### config.mk
export PLATFORM = asap7
export DESIGN_NAME = edge_detector_bank
export DESIGN_NICKNAME = d
export VERILOG_FILES = /design/src/rtl/edge_detector_bank.sv
export SDC_FILE = /design/constraint.sdc
export NUM_CORES = 1
export LEC_CHECK = 0
export ABC_AREA = 1
export BUFFER_PORTS_ARGS = -buffer_cell BUFx2_ASAP7_75t_R
export CORE_MARGIN = 1
export CORE_UTILIZATION = 46
export CORNER = TC
export CTS_CLUSTER_DIAMETER = 50
export CTS_CLUSTER_SIZE = 24
export DETAILED_ROUTE_END_ITERATION = 7
export PLACE_DENSITY = 0.85
export SYNTH_ARGS = -nofsm -noshare
export SYNTH_HDL_FRONTEND = slang
export SYNTH_SLANG_ARGS = --single-unit
### constraint.sdc
# times in ps, capacitances in fF
create_clock -name clock -period 120 [get_ports clock]
set_input_delay 24 -clock clock [delete_from_list [all_inputs] [get_ports clock]]
set_output_delay 24 -clock clock [all_outputs]
set_load 1 [all_outputs]
### src/rtl/edge_detector_bank.sv
// edge_detector_bank: per-channel synchroniser, debouncer and mode-selected edge flags with sticky pending bits
module edge_detector_bank #(
  parameter int CHANNELS    = 4,
  parameter int SYNC_STAGES = 2,
  parameter int DEBOUNCE    = 1
) (
  input  logic                  clock,
  input  logic                  reset,
  input  logic [CHANNELS-1:0]   in,
  input  logic [2*CHANNELS-1:0] mode,
  input  logic [CHANNELS-1:0]   clear,
  output logic [CHANNELS-1:0]   level,
  output logic [CHANNELS-1:0]   detected,
  output logic [CHANNELS-1:0]   pending,
  output logic                  any_pending
);
  localparam int CW = $clog2(DEBOUNCE + 1);
  logic [CHANNELS-1:0] s;
  generate
    if (SYNC_STAGES == 0) begin : g_nosync
      assign s = in;
    end else begin : g_sync
      logic [CHANNELS-1:0] sync_q [SYNC_STAGES];
      always_ff @(posedge clock) begin
        for (int k = 0; k < SYNC_STAGES; k++)
          sync_q[k] <= reset ? '0 : (k == 0) ? in : sync_q[(k == 0) ? 0 : k - 1];
      end
      assign s = sync_q[SYNC_STAGES-1];
    end
  endgenerate
  genvar c;
  generate
    for (c = 0; c < CHANNELS; c++) begin : g_ch
      logic [CW-1:0] cnt;
      logic          level_q, det_q, pend_q, accept, det_next;
      assign accept   = (s[c] != level_q) && (cnt == CW'(DEBOUNCE - 1));
      assign det_next = accept & (s[c] ? mode[2*c] : mode[2*c+1]);
      always_ff @(posedge clock) begin
        if (reset) begin
          cnt     <= '0;
          level_q <= 1'b0;
          det_q   <= 1'b0;
          pend_q  <= 1'b0;
        end else begin
          cnt     <= (s[c] == level_q || accept) ? '0 : cnt + 1'b1;
          level_q <= accept ? s[c] : level_q;
          det_q   <= det_next;
          pend_q  <= det_next | (pend_q & ~clear[c]);
        end
      end
      assign level[c]    = level_q;
      assign detected[c] = det_q;
      assign pending[c]  = pend_q;
    end
  endgenerate
  assign any_pending = |pending;
endmodule

==> results.toml, run 1 <==
[sta]
finalCritPeriodShare_pct = 172
tightest_slew_ps = 64.0
relSlewSlack_pct = 80.0
clock_skew_ps = 4.27
setup_viol = 25
final.setup.worst_slack_ps = -86.4
max_freq_ghz = 4.85
rsz0062_at_grt = "yes"
maxSlewViolCount = 0
finalCriticalPeriod_ps = 206
hold_violations = 0

[layout]
syn_to_final_growth_pct = 37.7
postLayoutCellArea_um2 = 18.8
drive_gt1_share_pct = 42.7
diodes = 0
n_fill_cell = 146
fin_nets = 176

[setup_path]
critical_path.max_stage_delay_ps = 61
critPathSlowestCell = "DFFHQNx1"
critPathKind = "reg -> out"
start_kind = "flip-flop"
crit_chain = "INVx1 > OR4x1 > BUFx3"
cp_top_family = "flip-flops"
cp.required_ps = 96
crit_buf_inv = 2
cp.arrival_ps = 182
r2r_slack_ps = -23
crit_path_max_fanout = 2
endpoint_kind = "primary output"

[run]
maxCapViolCount = 0

[floorplan]
io_pins = 31
core-area_um2 = 27.7
floorplan.rows = 19
dieHeight_um = 7.45
die_area_um2 = 55.5
die_x_um = 7.45
start_util_pct = 49.3

[run_status]
violations = "negative setup slack"
status = "finished, violations left"

[detailed_routing]
drtIter0Drc = 7
via_per_inst = 4.64
wl_um = 200
vias = 904
first_pass_iters = 2
drc = 0
avgRoutedWirePerCell_um = 1.03
ant_nets = 0

[clock_network]
cts_made_buffers = 3
cts_max_level = 1
root_buffer = "BUFx2"
cts.sinks = 24
path_clk_slew_ps = 38
clock_path_buffers = 2
cts_tree = "built"
clk_latency_ps = 48

[synthesis]
yosysWarnings = 1
synth_cells = 105
ys_seq_elements = 24
avgSynthCellArea_um2 = 0.130
synth-seq-area-share_pct = 51.2
syn_area_um2 = 13.7
synthDistinctLibCells = 14

[grt]
grt_pass1_vias = 959
grt.overflow.total = 0
grt_pass1_wl_um = 365
grtUsageTotal_pct = 4.94
grt_start_max_net_pins = 17

[pwr]
power_density_mw_per_mm2 = 22700
leakagePower_uw = 0.0172
total_power_uw = 427
vdd_drop_max_uv = 10800

[worst_hold_path]
hold_path_class = "in -> reg"

[placed_design]
dpl_cell_area_um2 = 16.6
hpwl_um = 157
gp_congestion = 0.475
port_buffers = 30
## timing repair
item                                    4_1_cts  5_1_grt
hold buffers                                 12        0
endpoints found under the setup margin       25       25
setup buffers                                 5        6
gates resized for setup                      12        3
endpoints found under the hold margin        10        0
pin swaps                                     4        7
## metrics by stage
stage                     utilization [%]  setup TNS [ps]  hold WS (ps)  instances  worst slack (ps)
after floorplan                         -           -66.9          31.0        108             -7.15
after global placement               59.9            -219          45.9        171             -24.6
after detailed placement             59.9            -241          45.9        171             -26.4
after CTS                            66.2            -797          3.93        191             -86.4
after global routing                 67.9           -1014          1.44        195             -96.3
final                                67.9            -826          5.28        195             -86.4
## worst register-to-register path: cells and delay by family (launching register included)
kind,cells,stage delay [ps]
buffers and inverters,1,26
DFF,1,60
and+or+nand+nor,1,15
AOI/OAI and AO/OA,2,29
## cells in the mapped netlist (all sizes together)
cell type / n / share of area (%)
OR3: 4 / 2.6
NOR2: 12 / 7.7
NAND2: 4 / 2.6
AOI21: 8 / 6.8
DFFHQN: 24 / 51
TIELO: 1 / 0.32
OR4: 1 / 0.75
OAI21: 8 / 6.8
BUF: 14 / 9.4
INV: 21 / 6.7
AO21: 4 / 2.6
AND2: 4 / 2.6
## logic make-up after synthesis
kind of cell	share of synthesized area [%]
AOI/OAI and AO/OA	16.2
buffers and inverters	16.1
DFF	51.2
other	0.320
and+or+nand+nor	16.1
## layout by cell type (no fill, tap or decap), drive strengths merged
cell type,synthesis,final
NAND2,4,4
AO21,4,4
AOI21,8,8
TIELO,1,4
INV,21,21
AND2,4,4
DFFHQN,24,24
OAI21,8,8
OR4,1,1
BUF,14,63
OR3,4,4
NOR2,12,12
## layer usage
layer	wire, um	vias to the layer above	part of all wire (%)	GRT usage [%]
M1	-	404	-	-
M2	73	438	37	9.74
M3	97	46	49	10.0
M4	14	16	7.0	1.74
M5	14	0	7.0	2.66
M6	0	0	0	0
M7	0	-	0	0
## final timing paths
check | depth (start not counted) | startpoint | end
max | 3 | g_ch[3].pend_q$_SDFF_PP0_ | any_pending
min | 3 | in[3] | g_sync.sync_q[0][3]$_SDFF_PP0_
max reg2reg | 4 | g_ch[3].level_q$_SDFFE_PP0P_ | g_ch[3].pend_q$_SDFF_PP0_
min reg2reg | 1 | g_sync.sync_q[0][2]$_SDFF_PP0_ | g_sync.sync_q[0][6]$_SDFF_PP0_
## where the power goes
group	internal, uW	leakage (uW)	total, uW	switching, uW
logic	40.3	0.0115	68.8	28.5
registers	244	0.00540	250	6.58
clock network	41.1	0.000341	108	67.2
total	325	0.0172	427	102
## area by class of cell
class                      instances  area, um2  share of cell area [%]
multi-input combinational         45       4.42                    23.5
clock buffer                       4      0.335                    1.78
timing repair buffer              59       4.86                    25.8
tap                               38       1.11                    5.89
sequential                        24       7.00                    37.2
inverter                          21      0.919                    4.88
tie                                4      0.175                   0.930
## state kept, by name, summed over array words and instances (netlist names)
name / flops
g_ch.level_q: 4
g_ch.pend_q: 4
g_ch.det_q: 4
g_sync.sync_q: 8
g_ch.cnt: 4
No activity file was read; power rests on OpenSTA's default activity.
==> run 2: changes to the inputs <==
CORE_UTILIZATION = 51   (was 46)
CTS_CLUSTER_SIZE = 25   (was 24)
PLACE_DENSITY = 0.89   (was 0.85)
clock period = 235 ps   (was 120 ps; I/O delays follow)
==> results.toml, run 2 (synthesized netlist as in run 1, its figures left out) <==
[run_status]
status = "complete, no violations"

[worst_hold_path]
min_to = "g_sync.sync_q[0][3]$_SDFF_PP0_"
hold_path_class = "in -> reg"
hold_start = "in[3]"
whs_path_depth = 2

[layout]
drive_gt1_share_pct = 30.2
final_cell_mix = "BUFx2, DFFHQNx1, INVx1"
syn_to_final_growth_pct = 18.0
fin_nets = 148
top_register = "g_sync.sync_q"
diodes = 0
largest_reg_flops = 8
fin_util_pct = 64.7
layout_commonest_cell = "BUFx2"

[placed_design]
port_buffers = 30
hpwl_um = 154
gp_congestion = 0.467

[setup_path]
r2r_slack_ps = 95
ff2ff_path_depth = 3
cp.arrival_ps = 182
startpoint = "g_ch[3].pend_q$_SDFF_PP0_"
critPathKind = "reg -> out"
reg2reg_from = "g_ch[3].level_q$_SDFFE_PP0P_"
crit_path_max_fanout = 2
crit_chain = "INVx1 > OR4x1 > BUFx2"
crit_buf_inv = 2
cp.required_ps = 188
rr_endpoint = "g_ch[3].pend_q$_SDFF_PP0_"
cp_top_family = "flip-flops"
critical_path.max_stage_delay_ps = 61
endpoint_kind = "primary output"
critPathSlowestCell = "DFFHQNx1"
start_kind = "flip-flop"

[pwr]
vdd_drop_max_uv = 6600
pwr-share-seq_pct = 63.3
power_density_mw_per_mm2 = 12600
p_sw_uw = 52.2
leakagePower_uw = 0.0130
combPwrFrac_pct = 11.3
internal-power_uw = 151
swShare_pct = 25.6
p_clk_share_pct = 25.3

[sta]
tightest_slew_ps = 76.7
finalCritPeriodShare_pct = 97.3
setup_viol = 0
hold_violations = 0
clock_skew_ps = 4.72
max_freq_ghz = 4.38
finalCriticalPeriod_ps = 229
maxSlewViolCount = 0
relSlewSlack_pct = 76.0
setup-tns-final_ps = 0
rsz0062_at_grt = "no"

[grt]
grtUsageTotal_pct = 4.77
grt_start_max_net_pins = 18
grt_pass1_vias = 787
grt_pass1_wl_um = 302
grt.overflow.total = 0

[clock_network]
clk_latency_ps = 50
path_clk_slew_ps = 41
root_buffer = "BUFx2"
clock_path_buffers = 2
cts_tree = "built"
cts_made_buffers = 3
postCtsResizedCells = 0
cts_max_level = 1
cts.sinks = 24

[floorplan]
die_x_um = 7.18
start_util_pct = 54.8
dieHeight_um = 7.18
core-area_um2 = 24.9
die_area_um2 = 51.5
io_pins = 31
floorplan.rows = 18

[detailed_routing]
avgRoutedWirePerCell_um = 1.07
first_pass_iters = 2
highest_layer = "M5"
ant_nets = 0
via_per_inst = 4.58
vias = 755
drtIter0Drc = 20
wl_m4_um = 23
drc = 0
wl_um = 176
wl_m2_um = 61
m3_length_um = 84

[run]
maxCapViolCount = 0
[run 2: changes by cell type in the layout (fill, tap and decap cells not counted)]
cell    before  now
BUFx4f       1    0
BUFx2       32   33
BUFx3       28    1
BUFx6f       2    0
INVx3        0    1
[run 2: layout make-up]
type	count	area [um2]
clock buffers	3	0.219
clock inverters	1	0.0729
fillers	139	8.81
inverters	21	0.919
multi-input cells	45	4.42
flip-flops and latches	24	7.00
well taps	36	1.05
tie cells	4	0.175
repair buffers	31	2.27
[run 2: metrics by stage]
stage | hold slack, ps | cell area [um2] | total power [uW] | instances | worst slack [ps]
finish | 9.31 | 16.1 | 204 | 165 | 6.46
CTS | 8.55 | 16.0 | 204 | 164 | 3.78
global route | 6.09 | 16.1 | 209 | 165 | 0.975
floorplan | 45.1 | 13.8 | 152 | 108 | 87.3
detailed placement | 46.2 | 15.7 | 157 | 160 | 64.9
global placement | 45.8 | 15.7 | 157 | 160 | 67.6
[run 2: routing by layer]
| layer | vias up | global-route usage (%) |
|---|---|---|
| M1 | 348 | - |
| M2 | 353 | 8.12 |
| M3 | 38 | 9.81 |
| M4 | 16 | 3.56 |
| M5 | 0 | 1.94 |
| M6 | 0 | 0 |
| M7 | - | 0 |
[run 2: how the worst max path moves through the flow]
stage,end,slack (ps),cells past startpoint
final,any_pending,6,3
after global routing,any_pending,1,3
after CTS,any_pending,4,3
after detailed placement,any_pending,65,3
after global placement,any_pending,68,3
after floorplan,any_pending,87,2
[run 2: timing repair]
| action | CTS | global route |
|---|---|---|
| hold buffers | 0 | 0 |
| setup buffers | 0 | 1 |
| setup endpoints to repair | 0 | 1 |
[run 2: power by group through the flow]
| stage | Combinational, uW | Clock [uW] | Sequential [uW] |
|---|---|---|---|
| after floorplan | 18.0 | 0 | 134 |
| after global placement | 22.5 | 0 | 134 |
| after detailed placement | 23.0 | 0 | 134 |
| after CTS | 23.0 | 52.3 | 129 |
| after global routing | 24.4 | 55.0 | 129 |
| final | 23.1 | 51.6 | 129 |
==> run 3: changes to the inputs <==
CORE_MARGIN = 1.2   (was 1)
MAX_ROUTING_LAYER = M5   (was not set)
==> results.toml, run 3 (synthesized netlist as in run 1, its figures left out) <==
[layout]
postLayoutCellArea_um2 = 16.1
drive_gt1_share_pct = 29.7
fin_nets = 147
diodes = 0
layout_commonest_cell = "BUFx2"
layout.cells.non_filler = 164
syn_to_final_growth_pct = 17.8
largest_reg_flops = 8
fin_util_pct = 64.6
top_register = "g_sync.sync_q"
final_cell_mix = "BUFx2, DFFHQNx1, INVx1"

[setup_path]
cp.required_ps = 188
critPathSlowestCell = "DFFHQNx1"
critPathKind = "reg -> out"
critical_path.max_stage_delay_ps = 62
ff2ff_path_depth = 3
crit_path_max_fanout = 2
endpoint_kind = "primary output"
crit_chain = "INVx1 > OR4x1 > BUFx3"
start_kind = "flip-flop"
cp.arrival_ps = 181

[clock_network]
cts_max_level = 1
path_clk_slew_ps = 39
clock_path_buffers = 2
cts_made_buffers = 3
cts.sinks = 24
holdBufCountCts = 0
root_buffer = "BUFx2"
cts_tree = "built"
clk_latency_ps = 49

[placed_design]
port_buffers = 30
gp_congestion = 0.507
dp_cells = 160
hpwl_um = 160
dpl_cell_area_um2 = 15.7

[detailed_routing]
wl_m4_um = 13
drtIter0Drc = 39
wl_um = 186
ant_nets = 0
wl_m2_um = 79
vias = 755
drc = 0
m3_length_um = 87
avgRoutedWirePerCell_um = 1.13
via_per_inst = 4.60
first_pass_iters = 2

[worst_hold_path]
whs_path_depth = 2
hold_path_class = "in -> reg"

[pwr]
vdd_drop_max_uv = 5320
power_density_mw_per_mm2 = 12900
leakagePower_uw = 0.0129

[floorplan]
die_area_um2 = 57.4
io_pins = 31
start_util_pct = 54.8
floorplan.rows = 18
dieHeight_um = 7.58
die_x_um = 7.58
core-area_um2 = 24.9

[sta]
rsz0062_at_grt = "yes"
maxSlewViolCount = 0
hold_violations = 0
relSlewSlack_pct = 75.8
finalCritPeriodShare_pct = 97.2
finalCriticalPeriod_ps = 228
clock_skew_ps = 3.80
tightest_slew_ps = 77.4
setup_viol = 0
max_freq_ghz = 4.38

[run_status]
status = "complete, no violations"

[grt]
grtUsageTotal_pct = 5.57
grt_start_max_net_pins = 18
grt.overflow.total = 0
grt_pass1_vias = 797
grt_pass1_wl_um = 320

[run]
maxCapViolCount = 0
==> run 3: changes by cell type in the layout (fill, tap and decap cells not counted), sizes merged <==
cell,before,now
INV,22,21
==> run 3: final timing paths <==
check                            startpoint                              to  slack [ps]
max               g_ch[0].pend_q$_SDFF_PP0_                     any_pending           7
min                                   in[0]  g_sync.sync_q[0][0]$_SDFF_PP0_          11
max reg2reg    g_ch[0].level_q$_SDFFE_PP0P_       g_ch[0].pend_q$_SDFF_PP0_          99
min reg2reg  g_sync.sync_q[0][1]$_SDFF_PP0_  g_sync.sync_q[0][5]$_SDFF_PP0_          45
==> run 3: report_power, final <==
part	internal (uW)	switching, uW
Clock	21.0	35.4
Sequential	124	4.59
Combinational	12.0	11.0
Total	157	51.0
==> run 3: routing by layer <==
metal	up-vias	track usage [%]	part of all wire [%]
M7	-	-	0
M6	0	-	0
M3	36	8.75	47
M4	14	1.57	7.0
M5	0	1.68	3.2
M1	346	-	-
M2	359	8.83	42
==> run 3: final cells by class <==
type,instances,area (um2)
tap,36,1.05
fill,152,8.84
inverter,21,0.919
sequential,24,7.00
tie,4,0.175
clock buffer,4,0.335
multi-input combinational,45,4.42
timing repair buffer,30,2.20
==> run 3: through the flow <==
stage | setup slack, ps | power, uW | TNS (ps) | hold slack (ps)
global placement | 67.2 | 157 | 0 | 45.7
detailed placement | 65.2 | 157 | 0 | 45.8
CTS | 4.05 | 209 | 0 | 10.0
floorplan | 87.3 | 152 | 0 | 45.1
finish | 6.60 | 208 | 0 | 10.5
global route | -1.15 | 216 | -1.15 | 7.16
==> run 3: repair_timing <==
item                       in CTS  in global routing
gates resized for setup         0                  1
setup endpoints to repair       0                  1
setup buffers                   0                  0
==> run 3: worst max-delay path: cells and delay by family (launching register included) <==
family | cells | cell delay [ps]
buffers and inverters | 2 | 33
DFF | 1 | 62
and+or+nand+nor | 1 | 38
